[src/rtl/neighbor_bank_arbiter_pkg.sv]
// neighbor_bank_arbiter_pkg: shared bank-state type, default sizes and the bank-select field macro
`ifndef NBA_BANK_SEL
`define NBA_BANK_SEL(a, aw, bw) a[(aw)-1 -: (bw)]
`endif

package neighbor_bank_arbiter_pkg;
    localparam int NUM_PE_DEF = 4;
    localparam int NUM_BANK_DEF = 4;
    typedef enum logic [1:0] {FREE, ISSUE, WAIT} bank_state_e;
endpackage

[src/rtl/neighbor_bank_arbiter_rr_picker.sv]
// neighbor_bank_arbiter_rr_picker: first requester at or after ptr, wrapping, as one-hot plus index
module neighbor_bank_arbiter_rr_picker #(
    parameter int N = 4,
    parameter int TAG_W = $clog2(N)
) (
    input  logic [N-1:0]     req,
    input  logic [TAG_W-1:0] ptr,
    output logic [N-1:0]     gnt,
    output logic [TAG_W-1:0] idx,
    output logic             any
);
    logic [TAG_W-1:0] c;
    // Scan from the farthest offset down so the nearest requester is written last
    always_comb begin
        idx = '0;
        any = 1'b0;
        c = '0;
        for (int k = N - 1; k >= 0; k--) begin
            c = ptr + TAG_W'(k);
            if (req[c]) begin
                idx = c;
                any = 1'b1;
            end
        end
    end
    assign gnt = any ? N'(1) << idx : '0;
endmodule

[src/rtl/neighbor_bank_arbiter.sv]
// neighbor_bank_arbiter: round-robin sharing of neighbor-bank controllers among Edge PEs
module neighbor_bank_arbiter
    import neighbor_bank_arbiter_pkg::*;
#(
    parameter int NUM_PE = NUM_PE_DEF,
    parameter int NUM_BANK = NUM_BANK_DEF,
    parameter int ADDR_W = 16,
    parameter int BANK_W = $clog2(NUM_BANK),
    parameter int TAG_W = $clog2(NUM_PE)
) (
    input  logic                                 clk,
    input  logic                                 reset,
    input  logic [NUM_PE-1:0]                    req_valid,
    input  logic [NUM_PE*ADDR_W-1:0]             req_addr,
    output logic [NUM_PE-1:0]                    req_ready,
    output logic [NUM_BANK-1:0]                  bank_valid,
    output logic [NUM_BANK*(ADDR_W-BANK_W)-1:0]  bank_addr,
    output logic [NUM_BANK*TAG_W-1:0]            bank_pe_tag,
    input  logic [NUM_BANK-1:0]                  bank_busy,
    output logic                                 arb_idle
);
    localparam int LW = ADDR_W - BANK_W;
    logic [ADDR_W-1:0] addr [NUM_PE];
    logic [NUM_PE-1:0] gnt [NUM_BANK];
    logic [NUM_BANK-1:0] free;
    for (genvar i = 0; i < NUM_PE; i++) begin : g_pe
        assign addr[i] = req_addr[i*ADDR_W +: ADDR_W];
    end
    for (genvar b = 0; b < NUM_BANK; b++) begin : g_bank
        bank_state_e st;
        logic [TAG_W-1:0] ptr, idx, t_q;
        logic [LW-1:0] a_q;
        logic [NUM_PE-1:0] cand, pick;
        logic any;
        always_comb begin
            cand = '0;
            for (int i = 0; i < NUM_PE; i++)
                cand[i] = req_valid[i] && (`NBA_BANK_SEL(addr[i], ADDR_W, BANK_W) == BANK_W'(b));
        end
        neighbor_bank_arbiter_rr_picker #(.N(NUM_PE), .TAG_W(TAG_W)) u_pick (
            .req(cand),
            .ptr(ptr),
            .gnt(pick),
            .idx(idx),
            .any(any)
        );
        assign free[b] = st == FREE;
        assign gnt[b] = free[b] ? pick : '0;
        // ISSUE ignores busy: the controller only sees the request during that cycle
        always_ff @(posedge clk or posedge reset) begin
            if (reset) begin
                st <= FREE;
                ptr <= '0;
                a_q <= '0;
                t_q <= '0;
            end else begin
                st <= st == FREE ? (any ? ISSUE : FREE) : st == ISSUE ? WAIT : (bank_busy[b] ? WAIT : FREE);
                if (free[b] && any) begin
                    ptr <= idx + TAG_W'(1);
                    a_q <= addr[idx][LW-1:0];
                    t_q <= idx;
                end
            end
        end
        assign bank_valid[b] = st == ISSUE;
        assign bank_addr[b*LW +: LW] = a_q;
        assign bank_pe_tag[b*TAG_W +: TAG_W] = t_q;
    end
    always_comb begin
        req_ready = '0;
        if (!reset)
            for (int b = 0; b < NUM_BANK; b++) req_ready = req_ready | gnt[b];
    end
    assign arb_idle = reset || (&free && !(|req_valid));
endmodule

[config.mk]
export PLATFORM = ihp-sg13g2
export DESIGN_NAME = neighbor_bank_arbiter
export DESIGN_NICKNAME = d
export VERILOG_FILES = /design/src/rtl/neighbor_bank_arbiter_pkg.sv /design/src/rtl/neighbor_bank_arbiter_rr_picker.sv /design/src/rtl/neighbor_bank_arbiter.sv
export SDC_FILE = /design/constraint.sdc
export NUM_CORES = 1
export LEC_CHECK = 0
export ABC_CLOCK_PERIOD_IN_PS = 1780
export BUFFER_PORTS_ARGS = -buffer_cell sg13g2_buf_2
export CAP_MARGIN = 20
export CORE_ASPECT_RATIO = 0.75
export CORE_MARGIN = 25
export CORE_UTILIZATION = 25
export CTS_CLUSTER_SIZE = 8
export DETAILED_ROUTE_END_ITERATION = 10
export GPL_ROUTABILITY_DRIVEN = 1
export SLEW_MARGIN = 20
export SYNTH_ARGS = -nofsm -noshare
export SYNTH_HDL_FRONTEND = slang
export SYNTH_SLANG_ARGS = --single-unit
[constraint.sdc]
create_clock -name clk -period 1.78 [get_ports clk]
set_clock_uncertainty 0.15 [all_clocks]
set_input_delay 0 -clock clk [delete_from_list [all_inputs] [get_ports clk]]
set_output_delay 0 -clock clk [all_outputs]
set_load 0.03 [all_outputs]
[ihp-sg13g2_excerpts/config.mk]
# Excerpt of ihp-sg13g2/config.mk
# The design's config.mk overrides what is set with ?=.
export DONT_USE_CELLS += \
sg13g2_lgcp_1 \
sg13g2_sighold \
sg13g2_slgcp_1 \
sg13g2_dfrbp_2
export CORE_MARGIN ?= 17.5
export PLACE_DENSITY ?= 0.65
export MIN_ROUTING_LAYER    ?= Metal2
export MAX_ROUTING_LAYER    ?= Metal5
[ihp-sg13g2_excerpts/tech.lef]
# Excerpt of ihp-sg13g2/lef/sg13g2_tech.lef
LAYER Metal1
  TYPE ROUTING ;
  DIRECTION HORIZONTAL ;
  PITCH 0.42 ;
  WIDTH 0.16 ;
END Metal1
LAYER Metal2
  TYPE ROUTING ;
  DIRECTION VERTICAL ;
  PITCH 0.48 ;
  WIDTH 0.20 ;
END Metal2
LAYER Metal3
  TYPE ROUTING ;
  DIRECTION HORIZONTAL ;
  PITCH 0.42 ;
  WIDTH 0.20 ;
END Metal3
LAYER Metal4
  TYPE ROUTING ;
  DIRECTION VERTICAL ;
  PITCH 0.48 ;
  WIDTH 0.20 ;
END Metal4
LAYER Metal5
  TYPE ROUTING ;
  DIRECTION HORIZONTAL ;
  PITCH 0.42 ;
  WIDTH 0.20 ;
END Metal5
# Excerpt of ihp-sg13g2/lef/sg13g2_stdcell.lef
SITE CoreSite
  CLASS CORE ;
  SIZE 0.48 BY 3.78 ;
END CoreSite
[ihp-sg13g2_excerpts/setRC.tcl]
# Excerpt of ihp-sg13g2/setRC.tcl
# Resistance in kohm and capacitance in pF, per um of wire. Final timing uses extracted values instead.
set_layer_rc -layer Metal2 -resistance 2.53519E-03 -capacitance 1.69121E-04
set_layer_rc -layer Metal3 -resistance 1.54329E-03 -capacitance 1.82832E-04
set_layer_rc -layer Metal4 -resistance 6.31424E-04 -capacitance 1.66454E-04
set_layer_rc -layer Metal5 -resistance 6.84051E-04 -capacitance 8.57431E-05
set_wire_rc -signal -resistance 2.07259E-03 -capacitance 1.73072E-04
set_wire_rc -clock -resistance 2.48603E-03 -capacitance 1.44812E-04
[ihp-sg13g2_excerpts/cells.lib]
/* Parts of the Liberty data used for synthesis and timing (excerpt, values as in the source). It
   holds, for a selection of cell families, the type with the most instances after synthesis of the
   first run. Some cells of the worst setup path after synthesis of the first run are included. Some
   of that path's arcs have their delay table, in full. Where several tables fit an arc's edges, the
   slowest sets its delay; tables that set no delay on this path are left out. Everything else is
   left out. */
/* ihp-sg13g2/lib/sg13g2_stdcell_typ_1p20V_25C.lib */
library (sg13g2_stdcell_typ_1p20V_25C) {
  delay_model : table_lookup;
  capacitive_load_unit (1,pf);
  leakage_power_unit : "1pW";
  time_unit : "1ns";
  voltage_unit : "1V";
  nom_temperature : 25;
  nom_voltage : 1.2;
  operating_conditions (sg13g2_stdcell_typ_1p20V_25C) {
    process : 1;
    temperature : 25;
    voltage : 1.2;
  }
  lu_table_template (TIMING_DELAY_7x7ds1) {
    variable_1 : input_net_transition;
    variable_2 : total_output_net_capacitance;
  }
  cell (sg13g2_a21oi_1) {
    area : 9.072;
    cell_leakage_power : 114.477;
    pin (Y) {
      direction : "output";
      function : "!((A1*A2)+B1)";
    }
    pin (A1) {
      direction : "input";
      capacitance : 0.00301392;
    }
    pin (A2) {
      direction : "input";
      capacitance : 0.00304949;
    }
    pin (B1) {
      direction : "input";
      capacitance : 0.00287829;
    }
  }
  cell (sg13g2_dfrbpq_1) {
    area : 48.9888;
    cell_leakage_power : 510.516;
    pin (Q) {
      direction : "output";
      function : "IQ";
    }
    pin (CLK) {
      direction : "input";
      capacitance : 0.00276968;
    }
    pin (D) {
      direction : "input";
      capacitance : 0.00141962;
    }
    pin (RESET_B) {
      direction : "input";
      capacitance : 0.00508666;
    }
    ff (IQ,IQN) {
      clear : "RESET_B'";
      clocked_on : "CLK";
      next_state : "D";
    }
  }
  cell (sg13g2_inv_1) {
    area : 5.4432;
    cell_leakage_power : 63.0032;
    pin (Y) {
      direction : "output";
      function : "!(A)";
      timing () {
        related_pin : "A";
        timing_sense : negative_unate;
        timing_type : combinational;
        cell_rise (TIMING_DELAY_7x7ds1) {
          index_1 ("0.0186, 0.0966, 0.174, 0.3294, 0.6408, 1.263, 2.5074");
          index_2 ("0.001, 0.0234, 0.039, 0.0648, 0.108, 0.18, 0.3");
          values ( \
            "0.0205647, 0.0848969, 0.128137, 0.199515, 0.318905, 0.518173, 0.849492", \
            "0.0398334, 0.127379, 0.172342, 0.243951, 0.363448, 0.563548, 0.894211", \
            "0.0494593, 0.16103, 0.211237, 0.285953, 0.405855, 0.604919, 0.93662", \
            "0.06145, 0.213087, 0.276414, 0.363301, 0.491278, 0.693125, 1.02497", \
            "0.0755205, 0.288689, 0.374069, 0.487653, 0.64212, 0.86334, 1.20383", \
            "0.0904964, 0.386189, 0.508826, 0.663145, 0.869187, 1.1435, 1.52963", \
            "0.103076, 0.507299, 0.680755, 0.904929, 1.19043, 1.56201, 2.05537" \
          );
        }
      }
    }
    pin (A) {
      direction : "input";
      capacitance : 0.00286745;
    }
  }
  cell (sg13g2_o21ai_1) {
    area : 9.072;
    pin (Y) {
      direction : "output";
      function : "!((A1+A2)*B1)";
      timing () {
        related_pin : "B1";
        timing_sense : negative_unate;
        timing_type : combinational;
        when : "(!A1 * A2)";
        cell_fall (TIMING_DELAY_7x7ds1) {
          index_1 ("0.0186, 0.0966, 0.174, 0.3294, 0.6408, 1.263, 2.5074");
          index_2 ("0.001, 0.0234, 0.039, 0.0648, 0.108, 0.18, 0.3");
          values ( \
            "0.0305325, 0.125421, 0.189685, 0.295857, 0.473533, 0.769475, 1.2627", \
            "0.0513187, 0.164905, 0.230136, 0.336448, 0.514298, 0.81075, 1.30396", \
            "0.0623565, 0.198658, 0.268314, 0.376429, 0.554242, 0.850408, 1.34397", \
            "0.0764785, 0.250706, 0.332275, 0.450627, 0.633447, 0.929889, 1.42266", \
            "0.0946925, 0.325776, 0.429484, 0.57201, 0.778373, 1.08925, 1.58432", \
            "0.116567, 0.429012, 0.565673, 0.750947, 1.00547, 1.36629, 1.89842", \
            "0.139551, 0.558188, 0.747135, 0.995308, 1.33004, 1.78661, 2.42144" \
          );
        }
      }
    }
    pin (A1) {
      direction : "input";
      capacitance : 0.00337155;
    }
    pin (A2) {
      direction : "input";
      capacitance : 0.0033406;
    }
    pin (B1) {
      direction : "input";
      capacitance : 0.00320963;
    }
  }
}
The excerpt's cells in the synthesized netlist of the first run:

Cells by type
* dfrbpq_1: number 80, area of all instances 3919.1 sq um
* inv_1: number 80, area of all instances 435.5 sq um
* a21oi_1: number 67, area of all instances 607.8 sq um
* o21ai_1: number 62, area of all instances 562.5 sq um
* other types (30): number 547, area of all instances 6158.1 sq um
* total: number 836, area of all instances 11682.9 sq um

Slew, load and delay along the worst setup path after synthesis of the first run:

OpenSTA, ideal clock, no wires.

* path kind: input to output
* arrival at the input port: 0.0000 ns

Arc by arc
* inv_1: arc A->Y, transitions fall->rise, input slew 0.0000 ns, fanout 81, load capacitance 0.4110 pF, cell delay 1.1455 ns
* o21ai_1: arc B1->Y, transitions rise->fall, input slew 1.6577 ns, fanout 1, load capacitance 0.0300 pF, cell delay 0.5348 ns

* arrival: 1.6803 ns
* data required time: 1.6300 ns
* path slack: -0.0503 ns

==> out/metrics.cfg, run 1 <==
[critical_path]
r2r_cells = 8
worst-path-buf-inv = 1
cpPeakStageDelay_ns = 0.24
cp-end-kind = output pin
critPathKind = flip-flop to output pin
crit_chain = and2_1 > a221oi_1 > nor2_1 > nor4_2 > a221oi_1 > a21oi_1 > buf_2
path_common_cell = a221oi_1
crit_family = compound AO/OA/AOI/OAI gates
worstPathMaxFanout = 6
startpoint_type = flip-flop
r2r-end = g_bank[2].a_q[3]
worst_ep_required_time_ns = 1.63
slowest_stage = dfrbpq_1
rrSetupSlack_ns = 0.09
r2r_start = g_bank[2].ptr[1]
critPathArrivalTime_ns = 1.59

[timing]
finalSetupViolCount = 0
drv_fanout = 1
rsz0062_at_grt = false
finalCriticalPeriod_ns = 1.743
worst_pin_slew_ns = 0.3789
drv_slew = 0
slew_headroom_pct = 84.89
fin_setup_tns_ns = 0
max_freq_ghz = 0.5737
fin_crit_sh_pct = 97.93
hold_viol = 0
worst_slack_ns = 0.03692

[cts]
clk_latency_ns = 0.31
cts_tree = done
htree_levels = 4
clock_path_buffers = 2
numCtsBuffers = 17
cts_root_buf = buf_8
clock_sinks = 80
clk_pin_slew_ns = 0.03

[grt]
grt_start_max_net_pins = 17
grt_overflow_total = 0
grt_pass1_wl_um = 59130
grt_usage_pct = 7.625
antenna_found_initial = 0
grt_pass1_vias = 7441

[die]
start_util_pct = 25.32
dieArea_sq_um = 71080
die_y_um = 237.2
tap_cells = 0
die_w_um = 299.6
core_area_sq_um = 46140
rows = 49
ios = 147

[drt]
final_antenna_net_count = 0
vias_per_cell = 6.965
wl_per_cell_um = 38.44
drt_iter0_markers = 635
wirelength_um = 42210
dr_total_vias = 7648
firstDrtPassIters = 5
post-route-drc-count = 0

[layout]
fin_cells = 1098
drive_gt1_share_pct = 20.31
n_antenna_cell = 0
design_area_sq_um = 14870
syn_to_final_growth_pct = 27.24
final_cell_mix = buf_2, buf_1, dfrbpq_1, inv_1, dlygate4sd3_1
final_net_count = 1174
final_common_cell = buf_2

[pwr]
p_leak_nw = 2042
powerDensity_nw_per_um2 = 643.2
ir_drop_mv = 6.233

[yosys]
synth.area.top_cells = dfrbpq_1, a221oi_1, mux2_1, a21oi_1, o21ai_1
yosysTopAreaCell = dfrbpq_1
ys_types = 34
ys_seq_elements = 80
synthCells = 836
syn_area_sq_um = 11680
avgSynthCellArea_sq_um = 13.98
yosysWarnings = 1
synth_ff_type = dfrbpq_1
yosysSeqAreaShare_pct = 33.55
syn_nets = 910
yosysTopAreaCellShare_pct = 33.55

[placed_design]
placed_cell_area_sq_um = 12790
hpwl_um = 34800
gp_congestion = 0.5832
io_buffers = 146
dp_cells = 998
pre_cts_ws_ns = 0.06209

[status]
violations = max-fanout violations
outcome = finished, violations left

[hold_path]
hold_path_class = primary input to flip-flop
hold_start = req_addr[31]
whs_endpoint = g_bank[0].ptr[1]
hold_depth = 6

[flow_run]
maxCapViolations = 0

==> state kept, by name, summed over array words and instances (netlist names) <==
register / flops
g_bank.a_q: 56
g_bank.ptr: 8
g_bank.st: 8
g_bank.t_q: 8
==> how the worst max path moves through the flow <==
stage	from	end	slack, ns	cells past startpoint
3_5_place_dp	req_valid[3]	g_bank[0].a_q[8]	0.06	8
5_1_grt	g_bank[1].ptr[0]	req_ready[1]	0.002	7
6_report	g_bank[2].ptr[1]	req_ready[3]	0.04	7
2_1_floorplan	g_bank[0].ptr[1]	g_bank[0].a_q[10]	0.40	10
3_3_place_gp	req_valid[3]	g_bank[0].a_q[2]	0.1	8
4_1_cts	g_bank[2].ptr[1]	req_ready[3]	-0.02	7
==> worst reg2reg max path: stages, from the launching register on <==
cell and delay [ns]:
dfrbpq_1 0.24, inv_2 0.09, o21ai_1 0.08, a221oi_1 0.20, buf_2 0.20, a21oi_1 0.09, nor2b_1 0.08, dlygate4sd3_1 0.38
a22oi_1 0.07
==> layer usage <==
metal | vias up | part of all wire [%] | routed length [um] | global-route usage, %
Metal4 | 14 | 5.6 | 2367 | 0.3012
Metal3 | 381 | 49 | 20860 | 13.70
Metal1 | 3588 | - | - | -
Metal5 | - | 0.51 | 216 | 0.03868
Metal2 | 3665 | 44 | 18760 | 16.76
==> per-stage QoR <==
step	power (mW)	utilization [%]	hold slack [ns]
after floorplan	6.014	-	-0.07273
after global placement	7.344	27.71	0.05171
after detailed placement	7.362	27.71	0.05126
after CTS	9.503	31.91	0.04085
after global routing	9.993	32.22	0.03662
final	9.562	32.22	0.06575
==> timing repair <==
action | in CTS | in global routing
gates resized for setup | 2 | 26
hold endpoints to repair | 63 | 0
endpoints found under the setup margin | 3 | 17
hold buffers | 71 | 0
cloned | 0 | 0
pin swaps | 1 | 6
setup buffers | 3 | 9
==> power by group <==
part	switching [mW]	internal (mW)	total, mW
Clock	0.621	1.34	1.97
Sequential	0.439	3.56	4.00
Combinational	2.25	1.34	3.59
Total	3.31	6.25	9.56
==> final cells by class <==
class                      instances  area [sq um]
multi-input combinational        583          6314
sequential                        80          3923
clock buffer                      17         749.3
timing repair buffer             335          3413
fill                            3090         31270
inverter                          83         468.1
==> Yosys cell counts, types with 10 or more instances <==
cell,instances
buf_8,11
buf_4,12
nand2b_1,12
and3_1,12
nand3b_1,10
and2_1,13
mux2_1,40
a21o_1,21
o21ai_1,62
nor3_1,33
nand2_1,34
a22oi_1,48
inv_1,80
nand3_1,18
buf_1,27
dfrbpq_1,80
buf_2,39
a221oi_1,54
nor2_1,65
a21oi_1,67
nor2b_1,20
nand4_1,22
==> cells by family after synthesis <==
kind of cell           count (synthesis)  share of synthesized area [%]
AOI/OAI and AO/OA                    252                          23.47
buffers and inverters                173                          12.75
DFF                                   80                          33.55
muxes                                 40                          6.212
and+or+nand+nor                      291                          24.03
(Power assumes the default switching activity.)
==> run 2: changes to the inputs <==
--- a/config.mk
+++ b/config.mk
@@ -9,11 +9,12 @@
 export BUFFER_PORTS_ARGS = -buffer_cell sg13g2_buf_2
 export CAP_MARGIN = 20
 export CORE_ASPECT_RATIO = 0.75
-export CORE_MARGIN = 25
+export CORE_MARGIN = 20
 export CORE_UTILIZATION = 25
 export CTS_CLUSTER_SIZE = 8
 export DETAILED_ROUTE_END_ITERATION = 10
 export GPL_ROUTABILITY_DRIVEN = 1
+export RECOVER_POWER = 25
 export SLEW_MARGIN = 20
 export SYNTH_ARGS = -nofsm -noshare
 export SYNTH_HDL_FRONTEND = slang
==> run 2 against run 1 <==
Against the previous run:
- the run still ends with max-fanout violations unresolved
- clock-buffer cell count unchanged
- wire length down 0.86%
- sequential power down 2%
- non-clock buffer count increased by 3
- final area decreased by 0.52%
- first-iteration DRC count down 12%
==> out/metrics.cfg, run 2 (synthesis results as in run 1) <==
[layout]
utilization_pct = 32.72
drive_gt1_share_pct = 16.08
final_common_cell = buf_1
n_antenna_cell = 0
syn_to_final_growth_pct = 26.57
largest_reg_flops = 56
final_net_count = 1177
final_cell_mix = buf_1, buf_2, inv_1, dfrbpq_1, dlygate4sd3_1
fin_cells = 1101
largest_register = g_bank.a_q

[grt]
antenna_found_initial = 0
grtUsagemetal2_pct = 17.50
grt-busiest-layer = Metal2
grt_overflow_total = 0
grt_pass1_wl_um = 59120
grt_usage_pct = 8.164
grt_start_max_net_pins = 17
grt_use_metal3_pct = 15.11
use_metal4_pct = 0.1516
grt_pass1_vias = 7435

[timing]
finalCriticalPeriod_ns = 1.708
drv_slew = 0
fin_setup_tns_ns = 0
slew_headroom_pct = 84.25
max_freq_ghz = 0.5854
fin_crit_sh_pct = 95.96
finalSetupViolCount = 0
rsz0062_at_grt = false
worst_pin_slew_ns = 0.3949
drv_fanout = 1
hold_viol = 0

[placed_design]
io_buffers = 146
gp_congestion = 0.5610
dp_cells = 997
hpwl_um = 34320

[die]
die_y_um = 227.2
rows = 48
ios = 147
core_area_sq_um = 45200
start_util_pct = 25.85
dieArea_sq_um = 65810
die_w_um = 289.6
tap_cells = 0

[drt]
wirelength_um = 41850
wl_per_cell_um = 38.01
dr_total_vias = 7574
drt_iter0_markers = 557
vias_per_cell = 6.879
firstDrtPassIters = 4
final_antenna_net_count = 0
post-route-drc-count = 0

[cts]
clock_path_buffers = 2
numCtsBuffers = 17
cts_tree = done
htree_levels = 4
clock_sinks = 80
clk_latency_ns = 0.30
cts_root_buf = buf_8
clk_pin_slew_ns = 0.03

[status]
violations = max-fanout violations
outcome = finished, violations left

[pwr]
powerDensity_nw_per_um2 = 637.2
p_leak_nw = 1979
ir_drop_mv = 7.519

[critical_path]
rrSetupSlack_ns = 0.07
startpoint_type = flip-flop
worstPathMaxFanout = 8
r2r-end = g_bank[3].a_q[12]
cp-end-kind = flip-flop
r2r_cells = 8
critPathArrivalTime_ns = 1.74
critPathKind = flip-flop to flip-flop
worst_ep_required_time_ns = 1.81
r2r_start = g_bank[3].ptr[1]
crit_start = g_bank[3].ptr[1]

[hold_path]
hold_depth = 6
hold_path_class = primary input to flip-flop
hold_start = req_addr[46]
whs_endpoint = g_bank[0].ptr[1]

[flow_run]
maxCapViolations = 0

## run 2: worst max-delay path by stage
stage | end | slack, ns | depth (start not counted)
global route | req_ready[3] | 0.004 | 8
CTS | req_ready[3] | 0.002 | 7
global placement | g_bank[0].a_q[2] | 0.1 | 7
finish | g_bank[3].a_q[12] | 0.07 | 8
floorplan | g_bank[0].a_q[10] | 0.40 | 10
detailed placement | g_bank[0].a_q[13] | 0.08 | 7
## run 2: timing repair
action,in CTS,in global routing
gates cloned,0,0
hold endpoints to repair,62,0
resized for setup,6,13
setup buffers,2,15
pin swaps,2,12
hold buffers,70,0
endpoints found under the setup margin,2,11
## run 2: area by class of cell
type,count,area [sq um]
Timing Repair Buffer,338,3340
Sequential cell,80,3925
Multi-Input combinational cell,583,6314
Clock buffer,17,749.3
Inverter,83,460.9
Fill cell,3039,30410
## run 2: metal layers
metal   wire [um]  vias to the layer above
Metal3      21360                      320
Metal5        238                        -
Metal4       1783                       22
Metal1          -                     3595
Metal2      18460                     3637
## run 2: stage by stage
stage / setup WS, ns / power [mW] / hold slack, ns / cell area (sq um)
global placement: 0.09804 / 7.338 / 0.04953 / 12790
finish: 0.07189 / 9.424 / 0.01166 / 14790
global route: 0.003791 / 9.862 / 0.05572 / 14790
CTS: 0.002309 / 9.488 / 0.008427 / 14710
floorplan: 0.3969 / 6.014 / -0.07273 / 11690
detailed placement: 0.07740 / 7.361 / 0.05160 / 12790
## run 2: worst max-delay path: stages (launching register included)
cell and delay (ns):
dfrbpq_2 0.20, nand4_1 0.06, o21ai_1 0.06, a221oi_1 0.18, buf_2 0.20, mux2_1 0.18, dlygate4sd3_1 0.38, nor2_1 0.10
nor3_1 0.06
## run 2: report_power, final
part	total, mW	internal [mW]	switching, mW
clock network	1.97	1.34	0.626
logic	3.51	1.24	2.27
registers	3.94	3.56	0.379
total	9.42	6.15	3.27
==> run 3: changes to the inputs <==
--- a/config.mk
+++ b/config.mk
@@ -5,6 +5,7 @@
 export SDC_FILE = /design/constraint.sdc
 export NUM_CORES = 1
 export LEC_CHECK = 0
+export ABC_AREA = 1
 export ABC_CLOCK_PERIOD_IN_PS = 1780
 export BUFFER_PORTS_ARGS = -buffer_cell sg13g2_buf_2
 export CAP_MARGIN = 20
==> constraint.sdc (replaced) <==
create_clock -name clk -period 1.78 [get_ports clk]
set_clock_uncertainty 0.15 [all_clocks]
set_input_delay 0.267 -clock clk [delete_from_list [all_inputs] [get_ports clk]]
set_output_delay 0.267 -clock clk [all_outputs]
set_load 0.03 [all_outputs]
==> run 3 against run 2 <==
Against the previous run:
- the run ends with max-fanout violations, negative setup slack unresolved
- maximum frequency shrank 16%
- die area shrank 5.6%
- sequential share of layout area grew 0.20 points
- highest routed layer unchanged
- critical path depth grew 4
- final cell count grew 9.7%
- register-to-register slack lost 0.03 ns
- largest cell class unchanged
- first-iteration DRC count shrank 7.4%
- global-route usage shrank 0.62 points
- clock-buffer cell count is the same
- worst hold slack gained 0.016 ns
- synthesized cell count grew 5.4%
==> out/metrics.cfg, run 3 <==
[drt]
vias_per_cell = 6.065
dr_wl_metal3_um = 16890
drt_iter0_markers = 516
metal4_length_um = 2219
dr_total_vias = 7326
wl_per_cell_um = 30.10
wl_metal2_um = 17140
firstDrtPassIters = 5
final_antenna_net_count = 0
post-route-drc-count = 0
wirelength_um = 36360

[grt]
antenna_found_initial = 0
grt_usage_pct = 7.545
grt_overflow_total = 0
grt_pass1_vias = 7267
grt_start_max_net_pins = 17
grt_pass1_wl_um = 52500

[die]
dieArea_sq_um = 62110
die_w_um = 281.2
ios = 147
tap_cells = 0
start_util_pct = 25.48
core_area_sq_um = 42810
rows = 47
die_y_um = 220.9

[timing]
rsz0062_at_grt = true
max_freq_ghz = 0.4936
hold-worst-slack_ns = 0.02785
slew_headroom_pct = 90.99
drv_slew = 0
hold_viol = 0
fin_crit_sh_pct = 113.8
finalCriticalPeriod_ns = 2.026
finalSetupViolCount = 4
fin_setup_tns_ns = -0.9234
drv_fanout = 1
worst_slack_ns = -0.2459
worst_pin_slew_ns = 0.2258

[cts]
cts_root_buf = buf_8
numCtsBuffers = 17
clock_sinks = 80
htree_levels = 4
clk_latency_ns = 0.30
clock_path_buffers = 2
cts_tree = done
clk_pin_slew_ns = 0.03

[status]
outcome = finished, violations left
violations = max-fanout violations, negative setup slack

[layout]
syn_to_final_growth_pct = 34.82
n_fill_cell = 2867
final_common_cell = nand3_1
largest_reg_flops = 56
n_antenna_cell = 0
multi_input_comb_area_sq_um = 6428
final_cell_mix = nand3_1, buf_2, buf_1, nand2_1, nor2_1
drive_gt1_share_pct = 27.81
final_net_count = 1284
largest_register = g_bank.a_q
seqCellArea_sq_um = 3932

[critical_path]
worst_ep_required_time_ns = 1.36
worstPathMaxFanout = 6
cp-end-kind = output pin
critPathKind = flip-flop to output pin
crit_chain = nand3_1 > buf_1 > nand3_1 > nand2_1 > nand2_2 > nand2_1 > nand2_2 > nand2_2 > o21ai_1 > nor2_2 > nor2_2 > buf_8
critPathArrivalTime_ns = 1.61
startpoint_type = flip-flop
cpPeakStageDelay_ns = 0.23
worst-path-buf-inv = 2
crit_family = simple AND/OR/NAND/NOR gates
path_common_cell = nand2_2
slowest_stage = dfrbpq_2

[yosys]
synth.area.top_cells = dfrbpq_1, nand3_1, nand2_1, nor2_1, nor2b_1
synth_ff_type = dfrbpq_1
avgSynthCellArea_sq_um = 12.38
syn_area_sq_um = 10910
yosysTopAreaCellShare_pct = 35.93
synth_most_common_cell = nand3_1
synth_common_cells = nand3_1, nand2_1, nor2_1
yosysTopAreaCell = dfrbpq_1
ys_types = 28
synthCells = 881
ys_seq_elements = 80
yosysWarnings = 1
syn_nets = 955
yosysSeqAreaShare_pct = 35.93

[placed_design]
hpwl_um = 29980
io_buffers = 146
gp_congestion = 0.5354
pre_cts_ws_ns = -0.2298

[hold_path]
hold_path_class = primary input to flip-flop

[flow_run]
maxCapViolations = 0

-- run 3: cell count changes after synthesis, sizes merged, moves of 43 or more --
cell	change
nand3	+177
a22oi	-47
nor2b	+53
buf	-43
o21ai	-46
nor2	+77
inv	-44
a221oi	-54
nand2	+123
-- run 3: path summary, 6_finish.rpt --
| kind | startpoint | to | slack (ns) | cells past startpoint |
|---|---|---|---|---|
| min reg2reg | g_bank[2].t_q[0] | g_bank[2].t_q[0] | 0.14 | 2 |
| min | bank_busy[0] | g_bank[0].st[1] | 0.03 | 2 |
| max | g_bank[0].ptr[0] | req_ready[0] | -0.25 | 12 |
| max reg2reg | g_bank[2].ptr[0] | g_bank[2].a_q[4] | 0.04 | 13 |
| min in group asynchronous | reset | g_bank[3].st[0] | 0.31 | 3 |
| max in group asynchronous | reset | g_bank[2].a_q[9] | 0.75 | 4 |
-- run 3: what timing repair did --
item / in CTS / in global routing
resized for setup: 46 / 79
setup endpoints to repair: 13 / 63
pin swaps: 29 / 36
endpoints found under the hold margin: 2 / 1
hold buffers: 2 / 1
setup buffers: 18 / 12
-- run 3: logic make-up after synthesis --
kind of cell / Yosys count / synth area share (%)
compound gates: 94 / 8.284
xor+xnor: 4 / 0.5324
buf+inv: 86 / 7.370
flops: 80 / 35.93
simple gates: 617 / 47.88
-- run 3: cell type report --
cell class,instances,area share (%)
Multi-Input combinational cell,715,43.72
Sequential cell,80,26.74
Timing Repair Buffer,357,22.80
Clock buffer,17,5.096
Inverter,39,1.641
-- run 3: metal layers --
metal	vias up	part of all wire, %	GRT usage (%)
Metal5	-	0.30	0
Metal4	16	6.1	0.4750
Metal1	3625	-	-
Metal3	321	46	12.75
Metal2	3364	47	17.56
-- run 3: through the flow --
stage | std cells | cell area, sq um | utilization, %
after floorplan | 881 | 10920 | -
after global placement | 1170 | 13220 | 30.89
after detailed placement | 1170 | 13220 | 30.89
after CTS | 1204 | 14310 | 33.43
after global routing | 1208 | 14700 | 34.35
final | 1208 | 14700 | 34.35
Power of run 3 is left out: the tool's default activity adds up to more than one toggle a clock period on the data nets, which glitch-free logic cannot reach.
